===== src/rtl/ea_calc.sv =====
// ea_calc: effective-address calculator for a 36-bit word machine.
// Latches an instruction word, optionally adds an index accumulator to Y,
// and follows indirect words through memory until a direct word yields
// the final address. Runaway indirect chains are cut off with a fault.
module ea_calc #(
  parameter int MAX_IND = 16
) (
  input  logic         clk,
  input  logic         resetN,
  input  logic         start,
  input  logic [0:35]  instr,
  input  logic         abort,
  output logic         acReq,
  output logic [3:0]   acAddr,
  input  logic         acAck,
  input  logic [0:35]  acData,
  output logic         memReq,
  output logic [18:35] memAddr,
  input  logic         memAck,
  input  logic [0:35]  memData,
  output logic [18:35] EA,
  output logic         done,
  output logic         fault,
  output logic         busy
);

  localparam int               CNT_W   = $clog2(MAX_IND + 1);
  localparam logic [CNT_W-1:0] CNT_MAX = CNT_W'(MAX_IND);
  localparam logic [CNT_W-1:0] CNT_ONE = CNT_W'(1);

  typedef enum logic [1:0] {
    ST_IDLE  = 2'd0,
    ST_XREAD = 2'd1,
    ST_IREAD = 2'd2,
    ST_FIN   = 2'd3
  } state_e;

  state_e             state_r;
  state_e             state_nx_s;
  logic [13:35]       w_r;
  logic [13:35]       w_nx_s;
  logic [18:35]       e_r;
  logic [18:35]       e_nx_s;
  logic [CNT_W-1:0]   cnt_r;
  logic [CNT_W-1:0]   cnt_nx_s;
  logic [18:35]       ea_r;
  logic [18:35]       ea_nx_s;
  logic               done_r;
  logic               done_nx_s;
  logic               fault_r;
  logic               fault_nx_s;
  logic               busy_r;
  logic               ac_req_r;
  logic               mem_req_r;

  // Only the I/X/Y fields of the incoming words matter; the left halves are don't-care.
  logic               unused_s;
  assign unused_s = ^{instr[0:12], acData[0:17], memData[0:12]};

  // Where a freshly latched word goes next: index first, then indirection, else finish.
  function automatic state_e route_word(input logic ind, input logic [3:0] idx);
    state_e nx;
    if (idx != 4'd0) begin
      nx = ST_XREAD;
    end else if (ind) begin
      nx = ST_IREAD;
    end else begin
      nx = ST_FIN;
    end
    return nx;
  endfunction

  // Next-state and datapath decisions for one clock.
  always_comb begin
    state_nx_s = state_r;
    w_nx_s     = w_r;
    e_nx_s     = e_r;
    cnt_nx_s   = cnt_r;
    ea_nx_s    = ea_r;
    done_nx_s  = 1'b0;
    fault_nx_s = 1'b0;
    case (state_r)
      ST_IDLE: begin
        if (start) begin
          w_nx_s     = instr[13:35];
          e_nx_s     = instr[18:35];
          cnt_nx_s   = {CNT_W{1'b0}};
          state_nx_s = route_word(instr[13], instr[14:17]);
        end else begin
          state_nx_s = ST_IDLE;
        end
      end
      ST_XREAD: begin
        if (abort) begin
          state_nx_s = ST_IDLE;
        end else if (acAck) begin
          e_nx_s     = w_r[18:35] + acData[18:35];
          state_nx_s = w_r[13] ? ST_IREAD : ST_FIN;
        end else begin
          state_nx_s = ST_XREAD;
        end
      end
      ST_IREAD: begin
        if (abort) begin
          state_nx_s = ST_IDLE;
        end else if (memAck) begin
          w_nx_s     = memData[13:35];
          e_nx_s     = memData[18:35];
          cnt_nx_s   = cnt_r + CNT_ONE;
          state_nx_s = route_word(memData[13], memData[14:17]);
        end else begin
          state_nx_s = ST_IREAD;
        end
      end
      ST_FIN: begin
        if (abort) begin
          state_nx_s = ST_IDLE;
        end else begin
          ea_nx_s    = e_r;
          done_nx_s  = 1'b1;
          state_nx_s = ST_IDLE;
        end
      end
      default: begin
        state_nx_s = ST_IDLE;
      end
    endcase
    // After MAX_IND fetches another one would push the count past the limit,
    // so the chain faults instead of issuing it.
    if ((state_nx_s == ST_IREAD) && (cnt_nx_s >= CNT_MAX)) begin
      state_nx_s = ST_IDLE;
      fault_nx_s = 1'b1;
    end else begin
      fault_nx_s = 1'b0;
    end
  end

  // State, datapath and all outputs registered together.
  always_ff @(posedge clk or negedge resetN) begin
    if (!resetN) begin
      state_r   <= ST_IDLE;
      w_r       <= 23'd0;
      e_r       <= 18'd0;
      cnt_r     <= {CNT_W{1'b0}};
      ea_r      <= 18'd0;
      done_r    <= 1'b0;
      fault_r   <= 1'b0;
      busy_r    <= 1'b0;
      ac_req_r  <= 1'b0;
      mem_req_r <= 1'b0;
    end else begin
      state_r   <= state_nx_s;
      w_r       <= w_nx_s;
      e_r       <= e_nx_s;
      cnt_r     <= cnt_nx_s;
      ea_r      <= ea_nx_s;
      done_r    <= done_nx_s;
      fault_r   <= fault_nx_s;
      busy_r    <= (state_nx_s != ST_IDLE);
      ac_req_r  <= (state_nx_s == ST_XREAD);
      mem_req_r <= (state_nx_s == ST_IREAD);
    end
  end

  assign acReq   = ac_req_r;
  assign acAddr  = w_r[14:17];
  assign memReq  = mem_req_r;
  assign memAddr = e_r;
  assign EA      = ea_r;
  assign done    = done_r;
  assign fault   = fault_r;
  assign busy    = busy_r;

endmodule


===== config.mk =====
export PLATFORM = asap7
export DESIGN_NAME = ea_calc
export DESIGN_NICKNAME = d
export VERILOG_FILES = /design/src/rtl/ea_calc.sv
export SDC_FILE = /design/constraint.sdc
export NUM_CORES = 1
export LEC_CHECK = 0
export ABC_AREA = 1
export ABC_CLOCK_PERIOD_IN_PS = 940
export BUFFER_PORTS_ARGS = -buffer_cell BUFx3_ASAP7_75t_R
export CORE_MARGIN = 1
export CORE_UTILIZATION = 55
export CORNER = TC
export CTS_BUF_LIST = BUFx2_ASAP7_75t_R
export DETAILED_ROUTE_END_ITERATION = 12
export GPL_TIMING_DRIVEN = 0
export PLACE_DENSITY = 0.95
export SETUP_SLACK_MARGIN = 40.0
export SLEW_MARGIN = 20
export SYNTH_ARGS = -nofsm -noshare
export SYNTH_HDL_FRONTEND = slang
export SYNTH_SLANG_ARGS = --single-unit

===== constraint.sdc =====
# times in ps, capacitances in fF
create_clock -name clk -period 940 [get_ports clk]
set_clock_uncertainty 5 [all_clocks]
set_input_delay 0 -clock clk [delete_from_list [all_inputs] [get_ports clk]]
set_output_delay 0 -clock clk [all_outputs]
set_load 1 [all_outputs]

* Yosys cells after proc, flatten, opt, wreduce, memory -nomap -nowiden
Index checks and enable logic that the tools add are counted.
Word-level totals: bits in registers 71, bits of input ports 114, output and inout port bits 45
Operators by class: add/sub/neg operators 2, $lt $le $gt $ge 1, eq/ne operators 11, mux-type cells 29, bitwise gates (word level) 1, reductions and logical operators 10
Operators by type and width (number):
- 18-bit two-way mux | 5
- 23-bit two-way mux | 3
- 18-bit case mux with 3 select lines | 1
- 23-bit case mux with 2 select lines | 1
- 18-bit adder | 1
- 2-bit two-way mux | 8
- 5-bit two-way mux | 3
- 2-bit != test (second input constant) | 5
- 5-bit case mux with 2 select lines | 1
- 2-bit equality test (second input constant) | 4
- 2-bit case mux with 4 select lines | 1
- 4-bit nonzero test | 2
- 1-bit two-way mux | 6
- 6-bit AND reduction | 1
- 5-bit by 1-bit adder with 5-bit output (second input constant) | 1
- 5-bit >= comparator (second input constant) | 1
- 2-bit by 1-bit equality test with 1-bit output (second input constant) | 2
- 4-bit AND reduction | 1
- 2-bit nonzero test | 2
- 3-bit nonzero test | 1
- 2-bit zero test | 1
- 2-bit AND reduction | 1
- 1-bit logical AND | 1
- 1-bit NOT | 1

* Depth between registers and ports, before layout
Gate-level depths: netlist (run 1).
word-level depth 9, mapped depth 12, mapped depth without buffers 12

* Worst setup path after synthesis (run 1)
OpenSTA, ideal clock, no wires.
kind register to register, start register w_r[34] in the netlist's numbering, end register e_r, in the netlist memAddr[21], library setup time 22.8 ps, data arrival time 283.5 ps, slack 628.7 ps, stages on the path, launching flop included 12, buffers on the path 0, clock period less this slack 311.3 ps, cell sequence DFFASRHQNx1 -> INVx1 -> FAx1 -> INVx1 -> NAND2x1 -> AOI21x1 -> AOI21x1 -> NOR2x1 -> AOI21x1 -> AND2x2 -> NOR2x1 -> OAI21x1
Between the ends: longest elaborated chain between the ends 4
RTL lines:
- start, declared | RTL line 40 | logic [13:35] w_r;
- start signal, assigned | RTL line 153 | w_r <= w_nx_s;
- 18-bit adder | RTL line 97 | e_nx_s = w_r[18:35] + acData[18:35];
- 18-bit two-way mux | RTL line 96 | end else if (acAck) begin
- 18-bit two-way mux | RTL line 94 | if (abort) begin
- 18-bit case mux with 3 select lines | RTL line 82 | case (state_r)
- end signal, assigned | RTL line 154 | e_r <= e_nx_s;
- end, declared | RTL line 42 | logic [18:35] e_r;
Every way passes these cells. The select of a mux whose other input is x is not followed. A chain may end at the register's enable or synchronous reset.

* Final worst setup path (run 1)
start register state_r[0], end register e_r, in the netlist memAddr[25]
Between the ends: longest elaborated chain between the ends 3, elaborated cells between the ends (all ways) 11
RTL lines:
- start, declared | RTL line 38 | state_e state_r;
- start signal, assigned | RTL line 152 | state_r <= state_nx_s;
- 2-bit by 1-bit equality test with 1-bit output, or another cell as far along | RTL line 82
- 2-bit != test (no source line) or 3-bit nonzero test (tied branches)
- 6-bit AND reduction (no source line)
Several ways; a longest one is shown, not always the timed one.

==> results of run 1 <==
-- worst register-to-register path, delay by kind of cell, from the launching register on --
kind / cells / stage delay (ps)
compound gates: 3 / 48
buf+inv: 7 / 188
flops: 1 / 88
simple gates: 1 / 29
-- metal layers --
| metal | part of all wire | track usage | vias to the layer above |
|---|---|---|---|
| M4 | 0.14 | 0.0435 | 77 |
| M6 | 0 | 0 | 0 |
| M7 | 0 | 0 | - |
| M1 | - | - | 2560 |
| M3 | 0.53 | 0.275 | 468 |
| M5 | 0.038 | 0.0364 | 2 |
| M2 | 0.30 | 0.255 | 3427 |
-- what timing repair did --
action | CTS | global route
endpoints found under the hold margin | 122 | 6
hold buffers | 155 | 1
endpoints found under the setup margin | 0 | 0
-- where the power goes --
part           internal (µW)  total, µW  switching, µW  leakage, µW
logic                    214        438            224       0.0623
clock network           13.2       48.5           35.3      0.00128
registers                143        174           31.0       0.0122
-- final cells by class --
cell class,count,area [µm²]
plain buffers,25,2.17
clock buffers,9,0.656
clock inverters,7,0.583
fillers,564,31.6
inverters,124,5.64
multi-input cells,396,42.0
flip-flops and latches,71,26.9
well taps,86,2.51
tie cells,71,3.11
repair buffers,270,21.4
-- kinds of logic after synthesis --
group,count (synthesis),synth area share
AOI/OAI and AO/OA,189,0.256
and+or+nand+nor,172,0.219
buffers and inverters,149,0.102
DFF,71,0.350
xor gates and xnor gates,29,0.0613
adders and majority gates,6,0.0112
other,1,0.000569
-- metrics by stage --
| stage | hold slack [ps] | total power, µW | instances | setup WS, ps | util |
|---|---|---|---|---|---|
| floorplan | -26.2 | 488 | 687 | 629 | - |
| global placement | 26.0 | 564 | 887 | 609 | 0.676 |
| detailed placement | 27.5 | 572 | 887 | 604 | 0.676 |
| CTS | 0.113 | 657 | 1058 | 578 | 0.768 |
| global route | 0.896 | 687 | 1059 | 556 | 0.769 |
| finish | 4.72 | 660 | 1059 | 565 | 0.769 |
-- flip-flops by register name, summed over array words and instances, names as in the netlist --
signal / cells
EA: 18
acReq: 1
busy: 1
cnt_r: 5
done: 1
fault: 1
memAddr: 18
memReq: 1
state_r: 2
w_r: 23
-- worst max path at each step --
| stage | cells after the start | endpoint | slack (ps) | start |
|---|---|---|---|---|
| finish | 11 | memAddr[25] | 565 | state_r[0] |
| global route | 11 | memAddr[25] | 556 | state_r[0] |
| CTS | 13 | memAddr[19] | 578 | w_r[34] |
| detailed placement | 11 | memAddr[21] | 604 | w_r[35] |
| global placement | 11 | memAddr[21] | 609 | w_r[34] |
| floorplan | 11 | memAddr[21] | 629 | w_r[34] |
-- cells in the mapped netlist (8+ instances only) --
master / number / area, µm²
AND3x1: 11 / 0.962
XOR2x2: 17 / 2.73
NOR2x2: 10 / 1.46
BUFx2: 15 / 1.09
INVx1: 114 / 4.99
NOR2x1: 69 / 6.04
OAI21x1: 51 / 5.95
NAND2x1: 42 / 3.67
AND2x2: 20 / 1.75
XNOR2x2: 8 / 1.28
AOI21x1: 33 / 3.85
AO21x1: 86 / 7.52
DFFASRHQNx1: 71 / 26.9
OA21x2: 8 / 0.816
==> impl_metrics.tcl, run 1 <==
set metrics [dict create \
    r2r_setup_slack_ps 565 \
    overflow 0 \
    num_vias 6534 \
    wl_m4_um 258 \
    finalSetupTns_ps 0 \
    fmax_mhz 2660 \
    critical_path.top_delay_family "buffers and inverters" \
    wire_per_inst_um 1.78 \
    p_leak_uw 0.0758 \
    grt_pass1_vias 6452 \
    viasPerCell 6.17 \
    cp-start-kind "flip-flop" \
    nets 1083 \
    worstPathMaxFanout 10 \
    die_h_um 13.8 \
    start_util 0.562 \
    m3WireLength_um 994 \
    routed_wl_um 1890 \
    min_period_ps 375 \
    cts_sinks 71 \
    final_antenna_net_count 0 \
    hold_path.class "input port to flip-flop" \
    ir_drop_uv 2350 \
    ys_seq_elements 71 \
    yosysWarnings 1 \
    cts_setup_buffers 0 \
    route.detailed.drc 0 \
    critPathMaxStageDelay_ps 88 \
    drtIter0Drc 98 \
    first_pass_iters 4 \
    cts_buffers 9 \
    r2r-start "state_r[0]" \
    drive_gt1_frac 0.415 \
    port_buffers 114 \
    path_common_cell "BUFx2" \
    hp-start "start" \
    layout_commonest_cell "BUFx2" \
    r2r_end "memAddr[25]" \
    maxCapViolations 0 \
    required_ps 989 \
    crit_type "flip-flop to flip-flop" \
    period_share 0.399 \
    holdPathStages 6 \
    cts_tree "done" \
    worst_pin_slew_ps 134 \
    antenna_cells 0 \
    cp.buffers_inverters 7 \
    placed_area_um2 92.3 \
    cpMaxStageDelayCell "DFFASRHQNx1" \
    rows 43 \
    htree_levels 3 \
    yosysSeqAreaShare 0.350 \
    grt_usage 0.126 \
    area_delta_synth_final_pct 36.8 \
    netlist_area_um2 76.8 \
    fin_area_um2 105 \
    clk_pin_slew_worst_paths_ps 43 \
    slew_headroom 0.582 \
    cts_root_buffer "BUFx2" \
    hpwl_um 1340 \
    cp_cell_sequence "INVx2 > NOR2x2 > INVx1 > BUFx3 > BUFx4f > OAI21x1 > BUFx2 > AO21x1 > BUFx2 > OAI21x1 > BUFx2" \
    avgSynthCellArea_um2 0.124 \
    io_pins 159 \
    ys.flop_type "DFFASRHQNx1" \
    status "finished clean" \
    rsz0062_at_grt "no" \
    arrival_ps 424 \
    grt_start_max_net_pins 72 \
    synth_cells 617 \
    grt_pass1_wl_um 3090 \
    min_to "w_r[18]" \
    final-setup-viol-count 0 \
    gp_congestion 0.597 \
    fp.dieArea_um2 191 \
    hold_viol_final 0 \
    cellPowerDensity_nw_per_um2 6290 \
    rr_worst_depth 11 \
    drv_slew 0 \
    cp-end-kind "flip-flop" \
    die_x_um 13.8 \
    clock_latency_ps 71 \
    final_cell_mix "BUFx2 (179), BUFx3 (120), INVx1 (114)" \
    async_flop_share 1.00 \
    clockBufferDepth 2 \
    drt-m2-wl_um 564 \
    coreArea_um2 137 \
    synth.lib_cells_used.distinct 38 \
]
No activity file was read; power rests on OpenSTA's default activity.
==> run 2: changes to the inputs <==
--- a/config.mk
+++ b/config.mk
@@ -6,7 +6,7 @@
 export NUM_CORES = 1
 export LEC_CHECK = 0
 export ABC_AREA = 1
-export ABC_CLOCK_PERIOD_IN_PS = 940
+export ABC_CLOCK_PERIOD_IN_PS = 382
 export BUFFER_PORTS_ARGS = -buffer_cell BUFx3_ASAP7_75t_R
 export CORE_MARGIN = 1
 export CORE_UTILIZATION = 55
==> constraint.sdc (replaced) <==
# times in ps, capacitances in fF
create_clock -name clk -period 382 [get_ports clk]
set_clock_uncertainty 5 [all_clocks]
set_input_delay 0 -clock clk [delete_from_list [all_inputs] [get_ports clk]]
set_output_delay 0 -clock clk [all_outputs]
set_load 1 [all_outputs]
==> run 2 against run 1 <==
First-iteration DRC count decreased by 6.1%. Maximum frequency increased by 8.1%. Sequential power increased by 150%. Wire length increased by 4.3%.
==> impl_metrics.tcl, run 2 (same netlist as run 1, synthesis figures left out) <==
set metrics [dict create \
    status "finished clean" \
    required_ps 429 \
    port_buffers 114 \
    overflow 0 \
    rows 43 \
    area_delta_synth_final_pct 37.5 \
    hpwl_um 1340 \
    hold_path.class "input port to flip-flop" \
    clk_pin_slew_worst_paths_ps 44 \
    clock_latency_ps 72 \
    rsz0062_at_grt "yes" \
    fin_area_um2 106 \
    final-setup-viol-count 0 \
    cts_root_buffer "BUFx2" \
    fp.dieArea_um2 191 \
    worst_pin_slew_ps 146 \
    die_x_um 13.8 \
    crit_type "flip-flop to flip-flop" \
    ir_drop_uv 5820 \
    htree_levels 3 \
    cts_tree "done" \
    worstPathMaxFanout 10 \
    cp-end-kind "flip-flop" \
    wire_per_inst_um 1.85 \
    fmax_mhz 2880 \
    drv_slew 0 \
    cp-start-kind "flip-flop" \
    routed_wl_um 1970 \
    final_cell_mix "BUFx2 (175), BUFx3 (129), INVx1 (114)" \
    grt_start_max_net_pins 72 \
    min_period_ps 347 \
    start_util 0.562 \
    largest_register_ffs 23 \
    power_uw 1620 \
    pre_cts_ws_ps 45.9 \
    die_h_um 13.8 \
    r2r-start "state_r[0]" \
    endpoint "w_r[27]" \
    drtIter0Drc 92 \
    rr_worst_depth 10 \
    arrival_ps 394 \
    antenna_cells 0 \
    first_pass_iters 4 \
    coreArea_um2 137 \
    grt_pass1_wl_um 3120 \
    multi_input_area_um2 42.0 \
    maxCapViolations 0 \
    hold-worst-slack_ps 4.55 \
    hold_viol_final 0 \
    layout_setup_ws_ps 34.8 \
    placed_area_um2 92.3 \
    clockBufferDepth 2 \
    top_register "w_r" \
    r2r_end "w_r[27]" \
    drive_gt1_frac 0.418 \
    viasPerCell 6.31 \
    grt_usage 0.127 \
    num_vias 6717 \
    cts_sinks 71 \
    cts_buffers 9 \
    p_leak_uw 0.0768 \
    slew_headroom 0.543 \
    final_antenna_net_count 0 \
    startpoint "state_r[0]" \
    finalSetupTns_ps 0 \
    nets 1088 \
    cellPowerDensity_nw_per_um2 15300 \
    register_area_um2 26.9 \
    hp-start "start" \
    r2r_setup_slack_ps 35 \
    period_share 0.909 \
    io_pins 159 \
    route.detailed.drc 0 \
    nFillCells 565 \
    layout_commonest_cell "BUFx2" \
    grt_pass1_vias 6463 \
    gp_congestion 0.597 \
]
==> run 2: cell types whose count changed in the layout (fill, tap and decap cells not counted) <==
cell and change:
BUFx2 -4, BUFx4f -1, BUFx6f +1, BUFx3 +9
==> run 2: what timing repair did <==
action | CTS | global route
hold buffers | 151 | 1
pin swaps | 0 | 1
endpoints found under the hold margin | 122 | 6
setup buffers | 2 | 7
setup endpoints to repair | 1 | 22
==> run 2: worst min-delay path by stage <==
| stage | slack (ps) | cells past startpoint | to |
|---|---|---|---|
| final | 5 | 6 | w_r[18] |
| after global routing | 1 | 7 | w_r[18] |
| after CTS | 0.1 | 6 | w_r[20] |
| after detailed placement | 28 | 3 | w_r[26] |
| after global placement | 26 | 3 | w_r[26] |
| after floorplan | -26 | 0 | EA[18] |
==> run 2: where the power goes <==
group | internal [µW] | total, µW | leakage, µW | switching, µW
Sequential | 352 | 427 | 0.0122 | 74.9
Combinational | 516 | 1070 | 0.0634 | 554
Clock | 32.4 | 120 | 0.00128 | 87.8
Total | 900 | 1620 | 0.0768 | 717
==> run 2: cell type report <==
type	instances	share of cell area
Sequential cell	71	0.255
Multi-Input combinational cell	396	0.398
Tie cell	71	0.0294
Tap cell	86	0.0238
Inverter	124	0.0534
Clock inverter	7	0.00552
Buffer	25	0.0209
Clock buffer	9	0.00621
Timing Repair Buffer	275	0.208
==> run 2: per-stage QoR <==
stage	std cells	util
5_1_grt	1064	0.773
3_3_place_gp	887	0.676
3_5_place_dp	887	0.676
4_1_cts	1056	0.767
6_report	1064	0.773
2_1_floorplan	687	-
==> run 2: critical path, cell delays in order, from the launching register on <==
cell and delay (ps):
DFFASRHQNx1 91, INVx2 30, NOR2x2 23, INVx1 21, BUFx3 34, BUFx6f 31
OAI21x1 12, BUFx2 24, NOR2x1 13, BUFx2 21, AO21x1 15
==> run 2: metal layers <==
metal,vias to the layer above,routed length (µm),GRT usage
M6,0,0,0
M5,2,78,0.0409
M2,3499,575,0.259
M4,83,290,0.0443
M1,2571,-,-
M3,562,1030,0.273
M7,-,0,0
==> run 3: changes to the inputs <==
--- a/config.mk
+++ b/config.mk
@@ -6,7 +6,6 @@
 export NUM_CORES = 1
 export LEC_CHECK = 0
 export ABC_AREA = 1
-export ABC_CLOCK_PERIOD_IN_PS = 382
 export BUFFER_PORTS_ARGS = -buffer_cell BUFx3_ASAP7_75t_R
 export CORE_MARGIN = 1
 export CORE_UTILIZATION = 55
==> constraint.sdc (replaced) <==
# times in ps, capacitances in fF
create_clock -name clk -period 382 [get_ports clk]
set_clock_uncertainty 5 [all_clocks]
set_input_delay 19.1 -clock clk [delete_from_list [all_inputs] [get_ports clk]]
set_output_delay 19.1 -clock clk [all_outputs]
set_load 1 [all_outputs]
==> run 3 against run 2 <==
Combinational power decreased by 5%. Clock-buffer cell count unchanged. Utilization decreased by 3.5 points. First-iteration DRC count increased by 18%. Via count decreased by 5.6%. Critical endpoint is now memAddr[28].
==> impl_metrics.tcl, run 3 (same netlist as run 1, synthesis figures left out) <==
set metrics [dict create \
    p_seq_frac 0.272 \
    gp_congestion 0.597 \
    hold_path.class "input port to flip-flop" \
    clk_pin_slew_worst_paths_ps 42 \
    die_h_um 13.8 \
    clockBufferDepth 2 \
    cts_tree "done" \
    drv_slew 0 \
    hold-worst-slack_ps 7.54 \
    pre_cts_ws_ps 45.9 \
    status "finished clean" \
    layout_commonest_cell "BUFx3" \
    maxCapViolations 0 \
    clkPwrFrac 0.076 \
    antenna_cells 0 \
    htree_levels 3 \
    cp-end-kind "flip-flop" \
    num_vias 6344 \
    cpMaxStageDelayCell "DFFASRHQNx1" \
    rows 43 \
    grt_start_max_net_pins 36 \
    layout_setup_ws_ps 49.9 \
    io_pins 159 \
    wire_per_inst_um 1.82 \
    fin_area_um2 101 \
    placed_area_um2 92.3 \
    required_ps 425 \
    fp.dieArea_um2 191 \
    port_buffers 114 \
    grt_usage 0.120 \
    utilization 0.737 \
    largest_register_ffs 23 \
    drive_gt1_frac 0.378 \
    coreArea_um2 137 \
    comb_power_share 0.652 \
    die_x_um 13.8 \
    nets 1025 \
    arrival_ps 375 \
    cts_root_buffer "BUFx2" \
    area_delta_synth_final_pct 31.2 \
    cts_buffers 9 \
    fmax_mhz 3010 \
    cts_sinks 71 \
    power.switching_uw 696 \
    overflow 0 \
    slew_headroom 0.491 \
    start_util 0.562 \
    grt_pass1_wl_um 2910 \
    period_share 0.869 \
    critPathMaxStageDelay_ps 81 \
    ir_drop_uv 5350 \
    final-setup-viol-count 0 \
    final_antenna_net_count 0 \
    clock_latency_ps 70 \
    route.detailed.drc 0 \
    hold_viol_final 0 \
    routed_wl_um 1820 \
    rsz0062_at_grt "no" \
    p_leak_uw 0.0712 \
    p_sw_frac 0.446 \
    grt_pass1_vias 6064 \
    cts_resized 0 \
    min_period_ps 332 \
    hpwl_um 1340 \
    crit_type "flip-flop to flip-flop" \
    cp_cell_sequence "INVx2 > NOR2x2 > INVx1 > BUFx3 > BUFx4f > OAI21x1 > BUFx2 > AO21x1 > OAI22x1" \
    viasPerCell 6.34 \
    p_int_uw 865 \
    first_pass_iters 2 \
    final_cell_mix "BUFx3 (124), BUFx2 (118), INVx1 (114)" \
    cp-start-kind "flip-flop" \
    top_register "w_r" \
    finalSetupTns_ps 0 \
    worstPathMaxFanout 10 \
    drtIter0Drc 109 \
    worst_pin_slew_ps 163 \
    cellPowerDensity_nw_per_um2 15500 \
]
## run 3: changes by cell type in the layout (fill, tap and decap cells not counted)
cell / before / now
BUFx2: 175 / 118
BUFx3: 129 / 124
BUFx4f: 0 / 1
BUFx6f: 4 / 3
BUFx8: 1 / 0
## run 3: metrics by stage
stage	total power (µW)	instances
after floorplan	1200	687
after global placement	1390	887
after detailed placement	1410	887
after CTS	1550	998
after global routing	1620	1001
final	1560	1001
## run 3: repair_timing
| item | CTS | global route |
|---|---|---|
| endpoints found under the setup margin | 1 | 9 |
| cloned | 0 | 0 |
| hold buffers | 93 | 1 |
| hold endpoints to repair | 118 | 1 |
| setup buffers | 2 | 2 |
| pin swaps | 0 | 1 |
## run 3: cell type report
type,instances,area [µm²]
buffer,25,2.17
clock buffer,9,0.656
clock inverter,7,0.583
fill,615,35.9
inverter,124,5.64
multi-input combinational,396,42.0
sequential,71,26.9
tap,86,2.51
tie,71,3.11
timing repair buffer,212,17.2
## run 3: final timing paths
kind / startpoint / to / slack, ps / cells past startpoint
worst max-delay path: state_r[0] / memAddr[28] / 50 / 9
worst min-delay path: memAck / cnt_r[1] / 8 / 5
worst max register to register: state_r[0] / memAddr[28] / 50 / 9
worst min register to register: memAddr[31] / memAddr[31] / 50 / 1
max in group asynchronous: resetN / w_r[25] / 242 / 6
min in group asynchronous: resetN / memAddr[29] / 10 / 5
## run 3: layer usage
| metal | vias to the layer above | share of wire | wire, µm | GRT usage |
|---|---|---|---|---|
| M1 | 2446 | - | - | - |
| M2 | 3302 | 0.31 | 559 | 0.250 |
| M3 | 523 | 0.50 | 916 | 0.251 |
| M4 | 73 | 0.15 | 266 | 0.0439 |
| M5 | 0 | 0.041 | 75 | 0.0400 |
| M6 | 0 | 0 | 0 | 0 |
| M7 | - | 0 | 0 | 0 |
## run 3: worst max-delay path, delay by kind of cell (launching register included)
kind / cells / cell delay, ps
buffers and inverters: 5 / 139
flip-flops: 1 / 81
AO/OA/AOI/OAI: 3 / 51
AND/OR/NAND/NOR: 1 / 28
## run 3: power groups by stage
stage	logic (µW)	clock network (µW)	registers, µW
2_1_floorplan	774	0	426
3_3_place_gp	958	0	431
3_5_place_dp	972	0	435
4_1_cts	1010	120	424
5_1_grt	1070	127	430
6_report	1020	119	424
